==> src/rtl/rob_fill_writer.sv <==
// ROB fill producer: round-robin arbiter for two units in front of a small result FIFO.
// Optional ROB_FILL_STALL_CNT_EN adds a saturating stall_cnt output.
module rob_fill_writer #(
    parameter int ROB_IDX_W = 5,
    parameter int DATA_W    = 32,
    parameter int DEPTH     = 4
) (
    input  logic                   clk,
    input  logic                   rst,
    input  logic                   a_valid,
    output logic                   a_ready,
    input  logic [ROB_IDX_W-1:0]   a_idx,
    input  logic [DATA_W-1:0]      a_data,
    input  logic                   a_exc,
    input  logic                   b_valid,
    output logic                   b_ready,
    input  logic [ROB_IDX_W-1:0]   b_idx,
    input  logic [DATA_W-1:0]      b_data,
    input  logic                   b_exc,
    input  logic                   flush,
    output logic                   fill_valid,
    input  logic                   fill_ready,
    output logic [ROB_IDX_W-1:0]   fill_idx,
    output logic [DATA_W-1:0]      fill_data,
    output logic                   fill_exc,
    output logic [$clog2(DEPTH):0] occ
`ifdef ROB_FILL_STALL_CNT_EN
    ,
    output logic [15:0]            stall_cnt
`endif
);

    localparam int PTR_W = $clog2(DEPTH);
    localparam int OCC_W = PTR_W + 1;

    typedef struct packed {
        logic [ROB_IDX_W-1:0] idx;
        logic [DATA_W-1:0]    data;
        logic                 exc;
    } entry_t;

    typedef enum logic {
        SRC_A = 1'b0,
        SRC_B = 1'b1
    } src_e;

    entry_t     mem [DEPTH];
    logic [PTR_W-1:0] wr_ptr;
    logic [PTR_W-1:0] rd_ptr;
    src_e       prio;
    src_e       grant;
    entry_t     wr_entry;
    logic       full;
    logic       empty;
    logic       can_push;
    logic       push;
    logic       pop;
    logic       both_valid;

    assign full       = (occ == OCC_W'(DEPTH));
    assign empty      = (occ == '0);
    assign both_valid = a_valid && b_valid;

    always_comb begin
        grant = SRC_A;
        if (both_valid) begin
            grant = prio;
        end else if (b_valid) begin
            grant = SRC_B;
        end
    end

    // Readiness ignores fill_ready so a full FIFO never takes a push.
    assign can_push = !full && !flush && !rst;
    assign a_ready  = (grant == SRC_A) && can_push;
    assign b_ready  = (grant == SRC_B) && can_push;
    assign push     = (a_valid && a_ready) || (b_valid && b_ready);

    always_comb begin
        wr_entry = '{idx: a_idx, data: a_data, exc: a_exc};
        if (grant == SRC_B) begin
            wr_entry = '{idx: b_idx, data: b_data, exc: b_exc};
        end
    end

    assign fill_valid = !empty && !flush && !rst;
    assign pop        = fill_valid && fill_ready;
    assign fill_idx   = mem[rd_ptr].idx;
    assign fill_data  = mem[rd_ptr].data;
    assign fill_exc   = mem[rd_ptr].exc;

    always_ff @(posedge clk) begin
        if (push) begin
            mem[wr_ptr] <= wr_entry;
        end
    end

    always_ff @(posedge clk) begin
        if (rst || flush) begin
            wr_ptr <= '0;
            rd_ptr <= '0;
            occ    <= '0;
            prio   <= SRC_A;
        end else begin
            if (push) begin
                wr_ptr <= wr_ptr + 1'b1;
            end
            if (pop) begin
                rd_ptr <= rd_ptr + 1'b1;
            end
            unique case ({push, pop})
                2'b10:   occ <= occ + 1'b1;
                2'b01:   occ <= occ - 1'b1;
                default: occ <= occ;
            endcase
            // Only a contended push rotates priority.
            if (push && both_valid) begin
                prio <= (prio == SRC_A) ? SRC_B : SRC_A;
            end
        end
    end

`ifdef ROB_FILL_STALL_CNT_EN
    always_ff @(posedge clk) begin
        if (rst) begin
            stall_cnt <= '0;
        end else if (fill_valid && !fill_ready && stall_cnt != 16'hFFFF) begin
            stall_cnt <= stall_cnt + 16'd1;
        end
    end
`endif

endmodule

==> config.mk <==
export PLATFORM = asap7
export DESIGN_NAME = rob_fill_writer
export DESIGN_NICKNAME = d
export VERILOG_FILES = /design/src/rtl/rob_fill_writer.sv
export SDC_FILE = /design/constraint.sdc
export NUM_CORES = 1
export LEC_CHECK = 0
export BUFFER_PORTS_ARGS = -buffer_cell BUFx2_ASAP7_75t_R
export CORE_MARGIN = 1
export CORE_UTILIZATION = 55
export CORNER = TC
export CTS_CLUSTER_SIZE = 12
export DETAILED_ROUTE_END_ITERATION = 7
export GPL_ROUTABILITY_DRIVEN = 0
export PLACE_DENSITY = 0.78
export SLEW_MARGIN = 5
export SYNTH_ARGS = -nofsm -noshare
export SYNTH_HDL_FRONTEND = slang
export SYNTH_SLANG_ARGS = --single-unit
export TNS_END_PERCENT = 20
==> constraint.sdc <==
# times in ps, capacitances in fF
create_clock -name clk -period 400 [get_ports clk]
set_input_delay 20 -clock clk [delete_from_list [all_inputs] [get_ports clk]]
set_output_delay 20 -clock clk [all_outputs]
set_load 10 [all_outputs]
==> results of run 1 <==
==> kinds of logic after synthesis <==
group | Yosys count | synth area share [%]
buf+inv | 248 | 13.1
simple gates | 148 | 11.0
xor+xnor | 3 | 0.408
flops | 162 | 38.9
compound gates | 468 | 36.7
==> sequential cells by signal (all words and copies together) (netlist names), named ones only <==
name and cells:
mem 152, occ 3, rd_ptr 2, wr_ptr 2, prio 1
==> repair_timing <==
action                     in CTS  in global routing
hold endpoints to repair      162                 32
setup endpoints to repair       0                  1
setup buffers                   0                  3
hold buffers                   82                 14
==> layer usage <==
| layer | wire length (um) | GRT usage, % | share of wire (%) | up-vias |
|---|---|---|---|---|
| M3 | 1250 | 22.2 | 49 | 539 |
| M2 | 945 | 24.7 | 37 | 4850 |
| M7 | 0 | 0 | 0 | - |
| M1 | - | - | - | 3751 |
| M4 | 275 | 3.12 | 11 | 89 |
| M6 | 0 | 0 | 0 | 0 |
| M5 | 68 | 2.67 | 2.7 | 0 |
==> power by group <==
group | switching [mW] | internal, mW | leakage (nW)
combinational | 0.216 | 0.207 | 85.4
clock | 0.174 | 0.234 | 6.93
sequential | 0.0338 | 0.585 | 36.4
total | 0.425 | 1.03 | 129
==> worst max-delay path: stages (launching register included) <==
cell	delay [ps]
DFFHQNx1	55
INVx1	55
BUFx3	54
OA211x2	47
AO21x1	24
BUFx2	37
==> layout make-up <==
type	instances	area share (%)
Sequential cell	162	34.0
Clock buffer	29	3.40
Timing Repair Buffer	239	13.0
Tap cell	108	2.27
Inverter	160	5.04
Clock inverter	3	0.158
Multi-Input combinational cell	619	42.1
==> Yosys cell counts, drive strengths merged, types with 3 or more instances <==
cell | count | area share (%)
INV | 160 | 5.8
AND2 | 7 | 0.50
AO21 | 271 | 20
NAND2 | 47 | 3.6
NOR2 | 42 | 3.0
BUF | 88 | 7.3
AND3 | 44 | 3.2
OR2 | 3 | 0.29
OA21 | 153 | 13
DFFHQN | 162 | 39
OA211 | 41 | 3.9
==> worst max path at each step <==
stage / depth (start not counted) / end / slack [ps] / startpoint
3_3_place_gp: 5 / wr_ptr[0]$_SDFFE_PP0P_ / 78 / occ[0]$_SDFFE_PP0P_
3_5_place_dp: 5 / wr_ptr[0]$_SDFFE_PP0P_ / 73 / occ[0]$_SDFFE_PP0P_
5_1_grt: 5 / fill_data[19] / 3 / flop
4_1_cts: 5 / fill_data[27] / 16 / flop
6_report: 5 / fill_data[19] / 17 / flop
2_1_floorplan: 6 / fill_data[10] / 142 / flop
==> per-stage QoR <==
stage / hold slack (ps) / instance area, um^2 / cells / util, % / worst slack [ps]
2_1_floorplan: 40.6 / 122 / 1029 / - / 142
3_3_place_gp: 59.5 / 127 / 1189 / 58.7 / 78.4
3_5_place_dp: 60.2 / 127 / 1189 / 58.7 / 73.4
4_1_cts: 0.0984 / 137 / 1303 / 63.7 / 16.2
5_1_grt: 0.381 / 139 / 1320 / 64.4 / 2.76
6_report: 3.00 / 139 / 1320 / 64.4 / 16.6
==> metrics.txt, run 1 <==
count of input and output buffers 125; number of gates resized after CTS 0; Wirelength per Cell 1.92 um; Die Outline Area 284 um^2; Most used DFF post-synth DFFHQNx1; Root Buffer Master BUFx4; gr usage total 10.8%; area used by multi-input combinational logic 58.4 um^2; DPL Wire Length 1440 um; clock transition at the registers of the reported paths 16 ps; source of the worst register-to-register timing path occ[0]$_SDFFE_PP0P_; global-route wire length before repair 4010 um; Avg Vias per Cell 6.99; area growth from synthesis to layout 14.2%; net count after synthesis 1111; standard cell core area 216 um^2; Crit Path Class flop to output port; number of clock buffers inserted by TritonCTS 17; Post-synth ARST share 0%; initial standard-cell utilization of the core 56.3%; largest net degree at the start of global routing 92; post-layout power 1.45 mW; syn_area_per_cell 0.118 um^2; total I/O pin count 126; worst hold-check path type input pin to flop; DR vias 9229; max capacitance violation total 0; Net count, final 1281; starting DRC count in detailed routing 275; final number of hold-violating endpoints 0; gr ovfl total 0; number of fill cells 1130; startpoint of the tightest hold check path b_idx[3]; remaining routing DRC violations 0; element type at the critical path start flop; depth of the worst hold-timing path 4; CP required 380 ps; most common library cell in the layout ignoring fill and taps AO21x1; number of library cell types mapped by synthesis 24; Crit Reg-Reg Endpoint mem[3][28]$_DFFE_PP_; number of synthesized register bits 162; actual slew at the worst max-slew pin 205 ps; DIE WIDTH 16.9 um; Worst Path Max Fanout 20; cell area after synthesis 122 um^2; maximum root-to-sink buffer count 2; Antenna Nets Post-Route 0; power density over cell area 10500 mW/mm^2; sequential share of the synthesized area 38.9%; CTS tree done; Critical Path Sink Type output port; router iterations before antenna repair 3; vias in the first global route 8525; top library cells by usage in the layout, fill and taps aside 271 x AO21x1, 228 x BUFx2, 161 x DFFHQNx1; insertion delay of the later-clocked pin in the worst-skew pair 84 ps; post-route fraction of the period consumed by the critical path 95.9%; worst-case headroom to the max-slew limit 35.9%; static leakage 129 nW; routed wire length 2540 um; number of pins with negative max-slew slack in the final report 0; die span in y 16.9 um; H-Tree Level Count 4; Fin Clk Skew 5.27 ps; top achievable clock speed 2610 MHz; arrival time of the worst setup path 363 ps; capture endpoint of the worst hold path mem[2][36]$_DFFE_PP_; status finished, final reports clean; Worst IR Drop VDD 0.00393 V; Yosys Warn Count 1; fraction of final layout cells with drive strength greater than 1 39.8%; depth of the worst register-to-register path 5; synthesized instance count 1029; site row count 54; clock period minus worst slack 383 ps; final setup violating endpoints 0; minimum setup slack among reg-to-reg paths 69 ps; diode count 0; setup repair after global routing missed its margin no; Sum Neg Setup Slack 0 ps; sequential standard cell area 47.3 um^2; CTS sink count 162
No activity file was read; power rests on OpenSTA's default activity.
==> run 2, diff against run 1 <==
--- a/config.mk
+++ b/config.mk
@@ -5,6 +5,7 @@
 export SDC_FILE = /design/constraint.sdc
 export NUM_CORES = 1
 export LEC_CHECK = 0
+export ABC_AREA = 1
 export BUFFER_PORTS_ARGS = -buffer_cell BUFx2_ASAP7_75t_R
 export CORE_MARGIN = 1
 export CORE_UTILIZATION = 55
==> metrics.txt, run 2 <==
status finished, final reports clean; pre-CTS setup slack 61.9 ps (-11.4 ps); Worst IR Drop VDD 0.00303 V (-23%); insertion delay of the later-clocked pin in the worst-skew pair 83 ps (about the same); sequential share of the synthesized area 42.2% (+3.4 points); number of fill cells 1061 (-6.1%); CTS tree done; Worst Slack Setup Final 2.84 ps (-13.8 ps); synth top area cells DFFHQNx1 42%, AO21x1 19%, NAND2x1 9.2%; fraction of final layout cells with drive strength greater than 1 29.4% (-10 points); Worst Path Max Fanout 76 (+280%); most numerous cell types in the synthesized netlist 247 x AO21x1, 162 x DFFHQNx1, 117 x NAND2x1, 84 x OAI21x1, 82 x NOR2x1; cell area after placement 120 um^2 (-5.3%); number of clock buffers inserted by TritonCTS 17 (unchanged); arrival time of the worst setup path 377 ps (+14 ps); post-route fraction of the period consumed by the critical path 99.3% (+3.4 points); top achievable clock speed 2520 MHz (-3.5%); worst hold-check path type input pin to flop; Wirelength per Cell 1.82 um (-5.6%); synthesized instance count 856 (-17%); static leakage 118 nW (-8.4%); M2 layer wirelength in the final routing 794 um (-16%); number of synthesized register bits 162 (unchanged); remaining routing DRC violations 0 (unchanged); Antenna Nets Post-Route 0 (unchanged); die span in y 16.3 um (-3.6%); Avg Vias per Cell 6.85 (-2.1%); CTS sink count 162 (unchanged); area growth from synthesis to layout 15.7%; count of input and output buffers 125 (unchanged); minimum hold slack 5.07 ps (+2.07 ps); Root Buffer Master BUFx4; register with the most flip-flops mem; area share of the leading cell type in the synthesized netlist 42.2% (+3.4 points); most common library cell in the layout ignoring fill and taps AO21x1; DIE WIDTH 16.3 um (-3.6%); H-Tree Level Count 4 (unchanged); Most used DFF post-synth DFFHQNx1; router iterations before antenna repair 3 (unchanged); hold buffer count at CTS 50 (-39%); net count after synthesis 938 (-16%); number of gates resized after CTS 0 (unchanged); post-CTS setup buffer count 0 (unchanged); Yosys Warn Count 1 (unchanged); clock period minus worst slack 397 ps (+13.8 ps); Crit Reg-Reg Endpoint mem[2][19]$_DFFE_PP_; syn_area_per_cell 0.131 um^2 (+11%); clock transition at the registers of the reported paths 16 ps (about the same); depth of the worst register-to-register path 8 (+3); largest registers mem x152, occ x3; Die Outline Area 264 um^2 (-7.1%); site row count 52 (-3.7%); total I/O pin count 126 (unchanged); top library cells by usage in the layout, fill and taps aside 247 x AO21x1, 175 x BUFx2, 161 x DFFHQNx1; Crit Path Class flop to output port; startpoint of the tightest hold check path a_data[17]; Final Instance Area 129 um^2 (-6.8%); Net count, final 1083 (-15%); Post-synth ARST share 0% (unchanged); global-route wire length before repair 3400 um (-15%); largest net degree at the start of global routing 77 (-16%); final setup violating endpoints 0 (unchanged); vias in the first global route 7520 (-12%); final number of hold-violating endpoints 0 (unchanged); Sum Neg Setup Slack 0 ps (unchanged); DPL Wire Length 1360 um (-5.6%); gr usage total 9.72% (-1.1 points); max FFs per register 152 (unchanged); power density over cell area 10900 mW/mm^2 (+4.4%); sequential standard cell area 47.3 um^2 (about the same); most area-hungry cell type in the Yosys netlist DFFHQNx1; number of pins with negative max-slew slack in the final report 0 (unchanged); actual slew at the worst max-slew pin 218 ps (+13.1 ps); minimum setup slack among reg-to-reg paths 57 ps (-12 ps); M3 wire length 984 um (-21%); routed wire length 2030 um (-20%); standard cell core area 199 um^2 (-7.6%); element type at the critical path start flop; capture endpoint of the worst hold path mem[0][18]$_DFFE_PP_; cell area after synthesis 112 um^2 (-8.0%); source of the worst register-to-register timing path occ[0]$_SDFFE_PP0P_; number of library cell types mapped by synthesis 24 (unchanged); M4 wire length 182 um (-34%); gr ovfl total 0 (unchanged); setup repair after global routing missed its margin no; Fin Clk Skew 5.11 ps (-0.158 ps); worst-case headroom to the max-slew limit 31.8% (-4.1 points); maximum root-to-sink buffer count 2 (unchanged); area used by multi-input combinational logic 57.7 um^2 (-1.3%); diode count 0 (unchanged); DR vias 7656 (-17%); most frequent cell after synthesis AO21x1; initial standard-cell utilization of the core 56.1% (-0.27 points); max capacitance violation total 0 (unchanged); depth of the worst hold-timing path 4 (unchanged); CP required 380 ps (about the same); starting DRC count in detailed routing 257 (-6.5%); Critical Path Sink Type output port
[run 2: worst max-delay path by stage]
stage               depth (start not counted)                   end           startpoint  slack, ps
detailed placement                          8  mem[2][19]$_DFFE_PP_  occ[0]$_SDFFE_PP0P_         62
CTS                                         5         fill_data[27]                 flop         14
finish                                      5          fill_data[4]                 flop          3
global route                                5         fill_data[20]                 flop          1
global placement                            8  mem[2][18]$_DFFE_PP_  occ[0]$_SDFFE_PP0P_         69
floorplan                                  10  mem[2][26]$_DFFE_PP_  occ[0]$_SDFFE_PP0P_        115
[run 2: stage by stage]
stage               power, mW  util (%)  instances
finish                   1.41      64.9       1118
CTS                      1.42      64.9       1118
floorplan               0.905         -        856
global placement        0.957      60.1       1036
global route             1.45      64.9       1118
detailed placement      0.960      60.1       1036
[run 2: routing by layer]
metal / GRT usage, % / part of all wire [%] / vias to the layer above
M1: - / - / 3158
M2: 21.9 / 39 / 4089
M3: 19.7 / 48 / 327
M4: 2.96 / 9.0 / 82
M5: 2.80 / 3.3 / 0
M6: 0 / 0 / 0
M7: 0 / 0 / -
[run 2: cell type report]
type                       instances  area share (%)
inverter                          12           0.417
clock buffer                      24            3.93
sequential                       162            36.5
clock inverter                     8           0.530
timing repair buffer             192            11.6
multi-input combinational        616            44.6
tap                              104            2.34
[run 2: worst max-delay path, cell delays in order, from the launching register on]
cell	delay [ps]
DFFHQNx2	63
BUFx3	76
AO21x1	46
AO21x1	25
NAND2x1	15
BUFx2	39
[run 2: cell families after synthesis]
family | Yosys count | synth area share (%)
AND/OR/NAND/NOR | 259 | 21.0
XOR/XNOR | 2 | 0.287
flip-flops | 162 | 42.2
AO/OA/AOI/OAI | 355 | 30.3
buffers and inverters | 78 | 6.17
[run 2: power by group]
group | switching [mW] | total [mW] | internal (mW)
registers | 0.0459 | 0.633 | 0.587
logic | 0.178 | 0.318 | 0.141
clock network | 0.187 | 0.461 | 0.274
total | 0.410 | 1.41 | 1.00
